<file path="config.mk">
export PLATFORM = ihp-sg13g2
export DESIGN_NAME = fir_decimator
export DESIGN_NICKNAME = d
export VERILOG_FILES = /design/src/rtl/fir_decimator.sv
export SDC_FILE = /design/constraint.sdc
export NUM_CORES = 1
export LEC_CHECK = 0
export ABC_CLOCK_PERIOD_IN_PS = 2730
export BUFFER_PORTS_ARGS = -buffer_cell sg13g2_buf_2
export CORE_MARGIN = 22
export CORE_UTILIZATION = 59
export CTS_BUF_LIST = sg13g2_buf_4
export CTS_CLUSTER_SIZE = 5
export DETAILED_ROUTE_END_ITERATION = 6
export PLACE_DENSITY = 0.86
export SETUP_SLACK_MARGIN = 0.4
export SKIP_CTS_REPAIR_TIMING = 1
export SYNTH_ARGS = -nofsm -noshare
export SYNTH_HDL_FRONTEND = slang
export SYNTH_SLANG_ARGS = --single-unit
</file>
<file path="constraint.sdc">
create_clock -name clk -period 2.73 [get_ports clk]
set_input_delay 0.1365 -clock clk [delete_from_list [all_inputs] [get_ports clk]]
set_output_delay 0.1365 -clock clk [all_outputs]
set_load 0.05 [all_outputs]
</file>
<file path="src/rtl/fir_decimator.sv">
// fir_decimator: decimate-by-DECIM_FACTOR stage behind the FIR filter.
// Keeps the accepted beat whose index within each group equals DECIM_PHASE.
// Kept beats go through a 2-entry skid buffer, so output backpressure never
// drops data. A tlast on a dropped beat is carried forward to the next kept
// beat.
// Optional build macro: FIR_DECIM_FRAME_ALIGN_EN. When it is defined, any
// accepted beat with tlast restarts the phase counter at 0.
module fir_decimator #(
   parameter int DATA_WIDTH   = 16,
   parameter int DECIM_FACTOR = 4,
   parameter int DECIM_PHASE  = 0
) (
   input  logic                  clk,
   input  logic                  reset,
   input  logic [DATA_WIDTH-1:0] s_axis_dec_tdata,
   input  logic                  s_axis_dec_tvalid,
   output logic                  s_axis_dec_tready,
   input  logic                  s_axis_dec_tlast,
   output logic [DATA_WIDTH-1:0] m_axis_dec_tdata,
   output logic                  m_axis_dec_tvalid,
   input  logic                  m_axis_dec_tready,
   output logic                  m_axis_dec_tlast,
   output logic [((DECIM_FACTOR > 1) ? $clog2(DECIM_FACTOR) : 1)-1:0] dec_phase
);

   localparam int PW = (DECIM_FACTOR > 1) ? $clog2(DECIM_FACTOR) : 1;
   localparam logic [PW-1:0] PHASE_K = PW'(DECIM_PHASE);
   localparam logic [PW-1:0] LAST_K  = PW'((DECIM_FACTOR > 1) ? DECIM_FACTOR - 1 : 0);

   if (DECIM_FACTOR < 1) begin : g_bad_factor
      $error("fir_decimator: DECIM_FACTOR must be >= 1");
   end
   if (DECIM_PHASE < 0 || DECIM_PHASE >= DECIM_FACTOR) begin : g_bad_phase
      $error("fir_decimator: DECIM_PHASE must be in 0..DECIM_FACTOR-1");
   end

   logic [PW-1:0]         phase_q, phase_d;
   logic                  pend_q, pend_d;
   logic [1:0]            cnt_q, cnt_d;
   logic                  s_ready_q, s_ready_d;
   logic [DATA_WIDTH-1:0] e0_data_q, e0_data_d, e1_data_q, e1_data_d;
   logic                  e0_last_q, e0_last_d, e1_last_q, e1_last_d;

   logic accept, keep, pop, in_last;

   assign accept  = s_axis_dec_tvalid & s_ready_q;
   assign keep    = accept & (phase_q == PHASE_K);
   assign pop     = (cnt_q != 2'd0) & m_axis_dec_tready;
   assign in_last = s_axis_dec_tlast | pend_q;

   // Next-state for phase counter, carried tlast and the skid buffer.
   always_comb begin
      phase_d   = phase_q;
      pend_d    = pend_q;
      cnt_d     = cnt_q;
      e0_data_d = e0_data_q;
      e0_last_d = e0_last_q;
      e1_data_d = e1_data_q;
      e1_last_d = e1_last_q;

      if (accept) begin
         phase_d = (phase_q == LAST_K) ? '0 : phase_q + 1'b1;
`ifdef FIR_DECIM_FRAME_ALIGN_EN
         if (s_axis_dec_tlast) begin
            phase_d = '0;
         end
`endif
         if (keep) begin
            pend_d = 1'b0;
         end else if (s_axis_dec_tlast) begin
            pend_d = 1'b1;
         end
      end

      case ({keep, pop})
         2'b10: begin
            if (cnt_q == 2'd0) begin
               e0_data_d = s_axis_dec_tdata;
               e0_last_d = in_last;
               cnt_d     = 2'd1;
            end else begin
               e1_data_d = s_axis_dec_tdata;
               e1_last_d = in_last;
               cnt_d     = 2'd2;
            end
         end
         2'b01: begin
            e0_data_d = e1_data_q;
            e0_last_d = e1_last_q;
            cnt_d     = cnt_q - 2'd1;
         end
         2'b11: begin
            // Push while popping: a full buffer cannot accept, so this is
            // the count-1 case; the new beat replaces the head directly.
            if (cnt_q == 2'd2) begin
               e0_data_d = e1_data_q;
               e0_last_d = e1_last_q;
               e1_data_d = s_axis_dec_tdata;
               e1_last_d = in_last;
            end else begin
               e0_data_d = s_axis_dec_tdata;
               e0_last_d = in_last;
            end
         end
         default: ;
      endcase

      s_ready_d = (cnt_d < 2'd2);
   end

   // State registers; reset discards buffered beats and drops ready.
   always_ff @(posedge clk or negedge reset) begin
      if (!reset) begin
         phase_q   <= '0;
         pend_q    <= 1'b0;
         cnt_q     <= 2'd0;
         s_ready_q <= 1'b0;
         e0_data_q <= '0;
         e0_last_q <= 1'b0;
         e1_data_q <= '0;
         e1_last_q <= 1'b0;
      end else begin
         phase_q   <= phase_d;
         pend_q    <= pend_d;
         cnt_q     <= cnt_d;
         s_ready_q <= s_ready_d;
         e0_data_q <= e0_data_d;
         e0_last_q <= e0_last_d;
         e1_data_q <= e1_data_d;
         e1_last_q <= e1_last_d;
      end
   end

   assign s_axis_dec_tready = s_ready_q;
   assign m_axis_dec_tvalid = (cnt_q != 2'd0);
   assign m_axis_dec_tdata  = e0_data_q;
   assign m_axis_dec_tlast  = e0_last_q;
   assign dec_phase         = phase_q;

endmodule

</file>
=== Word-level counts from Yosys, hierarchy flattened ===
Cells that the tools add are included.

* Bits in registers: 40
* Input port bits: 21
* Output and inout bits: 21
* Logic and storage cells: 49

* Add/sub/neg operators: 2
* $lt $le $gt $ge: 1
* Equality and inequality tests: 8
* Muxes and demuxes: 17
* Bitwise operators: 4
* Reductions and logical operators: 9

{| class="wikitable"
|+ Operator list
! operator !! number
|-
| 16-bit 2-to-1 mux || 4
|-
| 16-bit one-hot mux with 3 select lines || 1
|-
| 16-bit one-hot mux with 2 select lines || 1
|-
| 2-bit equality test, second input constant || 4
|-
| 1-bit 2-to-1 mux || 6
|-
| 2-bit inequality test, second input constant || 3
|-
| 2-bit nonzero test || 3
|-
| 2-bit logical NOT || 2
|-
| 2-bit 2-to-1 mux || 2
|-
| 2-bit one-hot mux with 2 select lines || 1
|-
| 2-bit AND reduction || 2
|-
| 1-bit AND || 3
|-
| 1-bit one-hot mux with 3 select lines || 1
|-
| 3-bit AND reduction || 1
|-
| 3-bit nonzero test || 1
|-
| 2-bit by 1-bit adder with 2-bit output, second input constant || 1
|-
| 2-bit by 1-bit equality test with 1-bit output, second input constant || 1
|-
| 2-bit < comparator, second input constant || 1
|-
| 1-bit one-hot mux with 2 select lines || 1
|-
| 2-bit by 1-bit subtractor with 2-bit output, second input constant || 1
|-
| 1-bit bitwise OR || 1
|}

=== Longest topological paths before layout ===
Gate-level depths: netlist of the first run.

* Word-level depth: 5
* Depth in mapped cells: 6

=== Worst setup path after synthesis of the first run ===
OpenSTA, ideal clock, no wires.

* Path kind: register -> register
* From: reg s_ready_q, in the netlist s_axis_dec_tready
* To: reg e0_data_q[10], in the netlist m_axis_dec_tdata[10]
* Library setup time: 138 ps
* Arrival time: 978 ps
* Data required time: 2,592 ps
* Setup slack: 1,614 ps
* Stages on the path, launching flop included: 7
* Path buffers: 2
* Period minus slack after synthesis: 1,116 ps
* Cell sequence: dfrbpq_1 > and2_1 > nand3_1 > and2_1 > buf_2 > buf_4 > a221oi_1

* Word-level cells in the longest chain between the ends: 5
* Elaborated cells on any way between the ends: 9
* Classes of those cells: eq/ne (4); mux (1); bitwise (2); reduce/logical (2)

{| class="wikitable"
|+ RTL lines
! item !! line !! text
|-
| start: declaration || 40 || <nowiki>logic s_ready_q, s_ready_d;</nowiki>
|-
| start signal: assignment || 126 || <nowiki>s_ready_q <= s_ready_d;</nowiki>
|-
| 1-bit AND (*) || 46 || <nowiki>assign accept = s_axis_dec_tvalid & s_ready_q;</nowiki>
|-
| 1-bit AND (*) || 47 || <nowiki>assign keep = accept & (phase_q == PHASE_K);</nowiki>
|-
| 2-bit equality test / 2-bit by 1-bit equality test with 1-bit output (equally long branches) || 75 || <nowiki>case ({keep, pop})</nowiki>
|-
| 2-bit inequality test (no source line) / 3-bit nonzero test (equally long branches) || -- ||
|-
| 2-bit AND reduction (no source line) || -- ||
|-
| end signal: assignment || 127 || <nowiki>e0_data_q <= e0_data_d;</nowiki>
|-
| end: declaration || 41 || <nowiki>logic [DATA_WIDTH-1:0] e0_data_q, e0_data_d, e1_data_q, e1_data_d;</nowiki>
|}

Mark *: on every way between the ends. The rest lies on a longest branch, timed or not.
A chain may end at the register's enable or synchronous reset.

=== Worst setup path after layout of the first run ===
* From: reg phase_q[0], in the netlist dec_phase[0]
* To: reg e1_data_q[1]

* Word-level cells in the longest chain between the ends: 5
* Elaborated cells on any way between the ends: 9
* Classes of those cells: eq/ne (4); mux (1); bitwise (1); reduce/logical (3)

{| class="wikitable"
|+ RTL lines
! item !! line !! text
|-
| start: declaration || 37 || <nowiki>logic [PW-1:0] phase_q, phase_d;</nowiki>
|-
| start signal: assignment || 123 || <nowiki>phase_q <= phase_d;</nowiki>
|-
| 2-bit logical NOT (*) || 47 ||
|-
| 1-bit AND (*) || 47 ||
|-
| 2-bit equality test || 75 ||
|-
| 2-bit inequality test (no source line) / 2-bit nonzero test (equally long branches) || -- ||
|-
| 3-bit AND reduction (no source line) || -- ||
|-
| end signal: assignment || 129 || <nowiki>e1_data_q <= e1_data_d;</nowiki>
|-
| end: declaration || 41 ||
|}

Marked as above.

==> results by stage, run 1 <==
Status:
- The run finished with clean final reports.

Timing:
- The clock period could shrink to 1.347 ns.
- The worst clock skew is 0.002887 ns.
- The total count of hold-check failures in the final report was 0.
- Setup violations remaining at the end of the flow were counted as 0.
- After layout, the worst path uses 49.35% of the clock period.
- The final-report max-slew violation count came to 0.
- The max-fanout violation count came to 0.
- Summed over all failing endpoints, the final setup total negative slack is 0 ns.
- The relative slew slack is 85.27%.
- Final hold analysis gives a worst-case slack of 0.1001 ns.
- The maximum operating frequency is 742.3 MHz.
- Setup repair after global routing left no endpoint under its margin.
- The transition time of the tightest slew-check pin is 0.3693 ns.

Critical path:
- STA classifies the critical path startpoint as a flop.
- Counting buffers and inverters, the worst setup path is 6 cells deep.
- The largest stage delay on the critical path is 0.37 ns.
- At the worst endpoint, the arrival time is 1.45 ns.
- The critical path contains buffers and inverters numbering 2 combined.
- The worst register-to-register path has a depth of 6.
- The highest-delay cell along the critical path is sg13g2_nand4_1.
- In this run the worst path has a maximum fanout of 8.
- Counting stages on the worst path, the most repeated cell is sg13g2_buf_1.
- The critical path in this run is classified as reg2reg.
- The type of element capturing the critical path is a flop.
- Walking the worst path, the cells encountered are nor2_1 -> nand4_1 -> buf_1 -> buf_1 -> nand2_1 -> o21ai_1.
- The data required time of the critical path is 2.83 ns.
- Broken down by cell family, the worst path's largest delay share belongs to simple AND/OR/NAND/NOR gates.

Synthesis:
- By area the synthesized netlist is led by sg13g2_dfrbpq_1 (60%), sg13g2_a221oi_1 (7.1%), sg13g2_o21ai_1 (5.6%), sg13g2_inv_1 (5.5%), sg13g2_nor3_1 (4.7%).
- Sorting the synthesized cells by how often they occur yields sg13g2_dfrbpq_1 (40), sg13g2_inv_1 (33), sg13g2_nand2_1 (20), sg13g2_o21ai_1 (20), sg13g2_nor3_1 (17).
- For this run, the number of Yosys warnings is 1.
- Of the synthesized area, sequential elements account for 60.23%.
- Counting distinct cell types in the post-synthesis netlist gives 25.
- Summed over its instances, the top area cell type makes up 60.23% of the synthesized netlist area.
- The average cell area after synthesis is 17.78 µm².
- The count of state elements after synthesis is 40.
- The synthesized area is 3253 µm².
- After technology mapping, the gate count stands at 183.
- The leading cell type by number of instances after synthesis is sg13g2_dfrbpq_1.
- The most area-hungry cell type in the Yosys netlist is sg13g2_dfrbpq_1.
- The post-synthesis net count is 204.
- For this run, the leading register cell type out of synthesis is sg13g2_dfrbpq_1.

Min path:
- The class of the tightest hold or removal check is in2reg.
- The number of stages on the worst hold path is 3.

Floorplan:
- The floorplan has 19 rows.
- The die outline width is 118.3 µm.
- The number of top-level design ports is 42.
- The core area is 5309 µm².
- The vertical die dimension is 118.3 µm.
- The flow inserted 0 tap cells.
- The die covers 13980 µm².
- The initial cell density of the core is 61.28%.

Power and ir drop:
- After layout, the design draws a total of 2.268 mW.
- The analysis attributes to cell leakage a power of 118.9 nW.
- VDD sags by at most 4.645 mV.
- Dividing total power by cell area gives a power density of 601.8 nW/µm².

Detailed routing:
- For this run, design rule violations remaining after detail routing come to 0.
- The total number of vias is 1420.
- The first detailed-routing pass took 4 iterations.
- The detailed router finished its first iteration with 88 violations.
- The post-detailed-route via-to-cell ratio is 5.892.
- After detailed routing, the average wire length per cell comes to 24.15 µm.
- The detailed-route wire length is 5820 µm.
- The detail route stage leaves a number of antenna-violating nets equal to 0.

Clock tree:
- The tree is rooted in a sg13g2_buf_4.
- After clock tree synthesis, the clock-pin slew on the worst setup and hold paths is 0.04 ns.
- The number of buffers added by the clock tree synthesis step is 9.
- TritonCTS built the clock tree.
- The clock latency at the later pin of the worst-skew pair is 0.22 ns.
- The H-tree was split into 3 levels.
- The clock sink count is 40.
- The clock passes through at most 2 buffers.

Place:
- The placed cell count is 232.
- The final weighted congestion in routability-driven placement is 0.5440.
- Port buffering added 41 buffers.
- The instance area after placement is 3638 µm².
- The detailed placement HPWL is 4553 µm.

Finish:
- The fraction of final layout cells with drive strength greater than 1 is 23.24%.
- Relative to the synthesized area, the layout overhead comes to 15.84%.
- After the last flow step, the layout net total stands at 264.
- The repair_antennas step left the layout with diodes totalling 0.
- The non-filler instance count after layout is 241.
- Counting the fill cells in the layout gives 242.
- After routing the design area is 3769 µm².

Global routing:
- The overflow left after global routing is 0.
- Entering global routing, the biggest net connects 9 pins.
- The first-pass GRT wire length is 9136 µm.
- The number of global-route vias before repair is 1494.
- The initial antenna violation count is 0.
- Across every metal layer, demand over resource in global routing totals 6.056%.

Flow run:
- The tool flagged a number of max-cap violations equal to 0.
==> final cells by class <==
type	count	area (µm²)	share of cell area [%]
Inverter	34	186.9	4.959
Clock buffer	9	130.6	3.467
Multi-Input combinational cell	100	996.1	26.43
Sequential cell	40	1960	52.00
Timing Repair Buffer	58	495.3	13.14
==> path summary, 6_finish.rpt <==
| check | startpoint | endpoint | slack, ns |
|---|---|---|---|
| max | dec_phase[0]$_DFFE_PN0P_ | e1_data_q[1]$_DFFE_PN0P_ | 1.38 |
| min | s_axis_dec_tdata[5] | e1_data_q[5]$_DFFE_PN0P_ | 0.10 |
| max reg2reg | dec_phase[0]$_DFFE_PN0P_ | e1_data_q[1]$_DFFE_PN0P_ | 1.38 |
| min reg2reg | e1_data_q[8]$_DFFE_PN0P_ | e1_data_q[8]$_DFFE_PN0P_ | 0.29 |
| max in group asynchronous | reset | e1_data_q[10]$_DFFE_PN0P_ | 2.09 |
| min in group asynchronous | reset | m_axis_dec_tdata[2]$_DFFE_PN0P_ | 0.14 |
==> report_power, final <==
part,switching [mW],internal (mW)
clock,0.126,0.121
sequential,0.103,1.17
combinational,0.504,0.241
==> kinds of logic (layout without fill, tap and decap cells) <==
kind of cell	count (synthesis)	in the layout	synth area share [%]
simple gates	56	56	15.00
buf+inv	43	101	9.147
compound gates	41	41	14.28
flops	40	40	60.23
xor+xnor	3	3	1.339
==> state kept, by name, summed over array words and instances, names as in the netlist <==
| signal | cells |
|---|---|
| e1_data_q | 16 |
| m_axis_dec_tdata | 16 |
| cnt_q | 2 |
| dec_phase | 2 |
| e1_last_q | 1 |
| m_axis_dec_tlast | 1 |
| pend_q | 1 |
| s_axis_dec_tready | 1 |
==> routing by layer <==
layer	GRT usage [%]	routed length (µm)	share of wire, %	vias up
Metal1	-	-	-	767
Metal2	14.37	3024	52	635
Metal3	10.31	2721	47	18
Metal4	0	74	1.3	0
Metal5	0	0	0	-
==> stage by stage <==
step	setup slack, ns	utilization (%)
floorplan	1.614	-
global placement	1.429	68.52
detailed placement	1.379	68.52
CTS	1.384	70.98
global route	1.192	70.98
finish	1.383	70.98
==> worst min-delay path, cell delays in order <==
cell	delay, ns
sg13g2_buf_2	0.06
sg13g2_inv_1	0.04
sg13g2_o21ai_1	0.06
==> placed cells by master (no fill, tap or decap) <==
cell,netlist,routed
sg13g2_a221oi_1,16,16
sg13g2_dfrbpq_1,40,40
sg13g2_nor3_1,17,17
sg13g2_a21o_1,1,1
sg13g2_nor2_1,4,4
sg13g2_a22oi_1,1,1
sg13g2_and2_1,4,4
sg13g2_inv_2,1,1
sg13g2_o21ai_1,20,20
sg13g2_xnor2_1,3,3
sg13g2_buf_4,3,9
sg13g2_nand3b_1,2,2
sg13g2_nand3_1,2,2
sg13g2_inv_1,33,33
sg13g2_or2_1,1,1
sg13g2_nor3_2,1,1
sg13g2_buf_1,1,17
sg13g2_or2_2,2,2
sg13g2_nand2_2,1,1
sg13g2_buf_2,4,41
sg13g2_nand4_1,1,1
sg13g2_nor2_2,1,1
sg13g2_nand2_1,20,20
sg13g2_a21oi_1,3,3
(Power assumes the default switching activity.)
==> run 2, diff against run 1 <==
Settings changed: ABC_AREA from default to 1, ABC_CLOCK_PERIOD_IN_PS 2730 to 1300, CORE_UTILIZATION 59 to 57, PLACE_DENSITY 0.86 to 0.82.
Clock period 2.73 ns to 1.3 ns, I/O delays scaled along.
==> run 2 against run 1 <==
Effect of this change: sequential power is 110% higher; non-clock buffer count is 27 higher; global-route usage is 0.28 points higher; first-iteration DRC count is 5.7% lower; cell count is 35% higher; register-to-register slack worse by 1.1 ns; clock-buffer cell count stayed put; final area is 21% higher; synthesized cell count is 28% higher; maximum frequency is 31% higher; critical path depth is 2 higher; flip-flop and latch count stayed put; critical path type unchanged; critical endpoint is now m_axis_dec_tdata[10]$_DFFE_PN0P_; largest power group unchanged.
==> results by stage, run 2 <==
Timing:
- The worst clock skew is 0.007283 ns.
- In the finished design, the share of the clock period the worst path needs comes to 78.82%.
- The final-report max-slew violation count came to 0.
- Timing would allow up to 975.9 MHz.
- The total count of hold-check failures in the final report is 0.
- At the pin with the least slew margin, the transition time is 0.2463 ns.
- Setup repair after global routing could not meet its margin everywhere.
- Setup violations remaining at the end of the flow were counted as 0.
- The max-fanout violation count is 0.
- The worst path needs 1.025 ns of the cycle, external delays included.
- In this run the tightest slew margin relative to its limit is 90.18%.
- The post-route setup TNS is 0 ns.

Clock tree:
- The TritonCTS clock tree is done.
- In this run the deepest clock path goes through 2 buffers.
- The clock sink count is 40.
- The H-tree generated during clock tree synthesis spans 3 levels.
- The number of buffers added by the clock tree synthesis step is 9.
- The clock tree root driver cell is sg13g2_buf_4.
- The clock latency at the later pin of the worst-skew pair is 0.23 ns.
- After clock tree synthesis, the clock-pin slew on the worst setup and hold paths is 0.04 ns.

Detailed routing:
- In the routed layout, each cell is associated on average with a via count of 5.394.
- The per-cell routed wire length is 22.49 µm.
- The count of unresolved DRC violations after routing is 0.
- The first-pass detailed-route iteration total is 4.
- Summed over all nets, wire length on Metal3 after detailed routing comes to 2936 µm.
- The detailed-routing wirelength on Metal2 is 4154 µm.
- The total number of vias is 1753.
- The sum of Metal4 wire segment lengths after detailed routing is 219 µm.
- The violation count after the first detailed-route iteration is 83.
- The detailed-route wire length is 7310 µm.
- The residual antenna-violating net count after detailed routing is 0.

Global routing:
- The first-pass GRT wire length is 10710 µm.
- The number of global-route vias before repair is 1752.
- The initial antenna violation count came to 0.
- The pin count of the biggest net entering global routing is 9.
- Global routing finished with a remaining overflow of 0.
- The global routing usage summed across all routing layers is 6.338%.

Critical path:
- At the worst endpoint, the arrival time is 1.14 ns.
- The data required time of the critical path is 1.41 ns.
- The critical path is of the reg2reg type.
- The critical-path maximum fanout is 6.
- The startpoint kind of the worst setup timing path is a flop.
- The worst setup path is captured at a flop.

Power and ir drop:
- The switching component of the power is 1.853 mW.
- After layout, the design draws a total of 5.444 mW.
- Of the total power, combinational logic draws 39.9%.
- In this run the static leakage power is 145.3 nW.
- The internal power of the cells totals 3.591 mW.
- In this run switching power makes up 34.04% of total power.
- The peak supply drop is 8.144 mV.
- The clock network burns 10.3% of the power.
- The power density over cell area is 1196 nW/µm².
- The sequential power share is 49.7%.

Place:
- The placed cell count is 291.
- At the end of routability-driven placement, the weighted congestion stood at 0.5035.
- The count of input and output buffers is 41.
- Once detailed placement completed, the half-perimeter wirelength came to 5167 µm.

Synthesis:
- The gate count after technology mapping is 235.
- By area the synthesized netlist is led by sg13g2_dfrbpq_1 (54%), sg13g2_nand2_1 (11%), sg13g2_nand3_1 (8.9%), sg13g2_inv_1 (5.8%), sg13g2_nand2_2 (5.4%).
- Of the synthesized area, sequential elements account for 53.52%.
- The synthesized area is 3661 µm².
- Averaged over all synthesized cells, the footprint is 15.58 µm².
- The count of state elements after synthesis is 40.
- The most area-hungry cell type in the Yosys netlist is sg13g2_dfrbpq_1.
- Synthesis produced a netlist with a net count of 256.
- The netlist uses 19 different library cells.
- The leading cell type by number of instances after synthesis is sg13g2_nand2_1.
- The top flip-flop cell by instance count after synthesis is sg13g2_dfrbpq_1.
- The top cell type by area accounts for 53.52% of the synthesized area.
- The commonest cells after synthesis are sg13g2_nand2_1 (55), sg13g2_dfrbpq_1 (40), sg13g2_inv_1 (39).
- For this run, the number of Yosys warnings is 1.

Finish:
- The count of cells in the finished layout, fillers not included, comes to 325.
- The layout has 285 filler cells.
- The repair_antennas step left the layout with diodes totalling 0.
- Across the whole layout, storage elements account for 1967 µm².
- In the layout the commonest cells are sg13g2_buf_2 (52), sg13g2_nand2_1 (47), sg13g2_inv_1 (45).
- Compared with the post-synthesis result, the final layout area differs by 24.28%.
- For this run, the post-layout net count is 341.
- In the final layout, the share of cells above drive strength 1 is 34.15%.
- The commonest non-fill, non-tap cell in the layout is sg13g2_buf_2.
- The multi-input combinational cells in the finished layout cover a total of 1261 µm².

Floorplan:
- The core area is 6325 µm².
- The number of top-level design ports is 42.
- The number of tapcells is 0.
- Once the floorplan was initialized, standard cells occupied 57.89% of the core.
- The floorplan has 21 rows.
- The floorplan step set the die width to 124.1 µm.
- The floorplan step set the die height to 124.1 µm.
- The die covers 15410 µm².

Flow run:
- The max-cap check violation count is 0.

Status:
- The flow ran to the end, and the final reports show no timing, DRC or antenna violations.

Min path:
- The tightest min-delay check is of the in2reg type.
[run 2: changes by cell type in the layout (fill, tap and decap cells not counted), moves of 11 or more]
cell and delta:
sg13g2_nand2_2 +25, sg13g2_nand3_1 +34, sg13g2_a221oi_1 -16, sg13g2_nand2_1 +27
sg13g2_inv_1 +12, sg13g2_buf_2 +11, sg13g2_nor3_1 -15
[run 2: cell families (layout without fill, tap and decap cells)]
family	count (synthesis)	count (layout)	synth area share, %
and+or+nand+nor	118	118	27.40
buffers and inverters	53	143	12.83
xor gates and xnor gates	2	2	0.7929
AOI/OAI and AO/OA	22	22	5.451
DFF	40	40	53.52
[run 2: critical path, cell delays in order (launching register included)]
cell and delay (ns):
sg13g2_dfrbpq_2 0.20, sg13g2_nand2_2 0.08, sg13g2_inv_4 0.05, sg13g2_nand2_2 0.07
sg13g2_o21ai_1 0.14, sg13g2_buf_4 0.17, sg13g2_buf_2 0.09, sg13g2_nand3_1 0.08
sg13g2_nand2_1 0.05
[run 2: final cells by class]
class                   instances  share of cell area, %
multi-input cells             142                  27.71
inverters                      42                  5.582
repair buffers                 85                  19.78
clock buffers                   9                  2.871
clock inverters                 7                 0.8373
flip-flops and latches         40                  43.22
[run 2: power by group through the flow]
stage          sequential (mW)  clock, mW  combinational (mW)
3_3_place_gp              2.70          0                1.76
6_report                  2.71      0.563                2.17
5_1_grt                   2.75      0.623                2.37
2_1_floorplan             3.14          0               0.995
4_1_cts                   2.69      0.570                1.81
3_5_place_dp              2.71          0                1.81
[run 2: path summary, 6_finish.rpt]
check	slack, ns	cells past startpoint	to	startpoint
worst max-delay path	0.28	8	m_axis_dec_tdata[10]$_DFFE_PN0P_	s_axis_dec_tready$_DFF_PN0_
worst min-delay path	0.03	3	e1_data_q[4]$_DFFE_PN0P_	s_axis_dec_tdata[4]
worst max register to register	0.28	8	m_axis_dec_tdata[10]$_DFFE_PN0P_	s_axis_dec_tready$_DFF_PN0_
worst min register to register	0.29	2	m_axis_dec_tdata[12]$_DFFE_PN0P_	m_axis_dec_tdata[12]$_DFFE_PN0P_
max in group asynchronous	0.91	2	dec_phase[0]$_DFFE_PN0P_	reset
min in group asynchronous	0.20	2	e1_data_q[9]$_DFFE_PN0P_	reset
[run 2: per-layer routing]
metal / part of all wire, % / track usage [%]
Metal4: 3.0 / 0
Metal2: 57 / 17.02
Metal3: 40 / 9.322
Metal5: 0 / 0
[run 2: per-stage QoR]
stage / instance area, µm² / hold WS (ns) / setup WS (ns) / utilization, %
final: 4551 / 0.03084 / 0.2753 / 71.94
after global routing: 4551 / 0.02204 / 0.1889 / 71.94
after CTS: 4180 / 0.01866 / 0.1910 / 66.09
after detailed placement: 4012 / 0.2615 / 0.2030 / 63.43
after global placement: 4012 / 0.2586 / 0.2573 / 63.43
after floorplan: 3680 / 0.1620 / 0.3047 / -
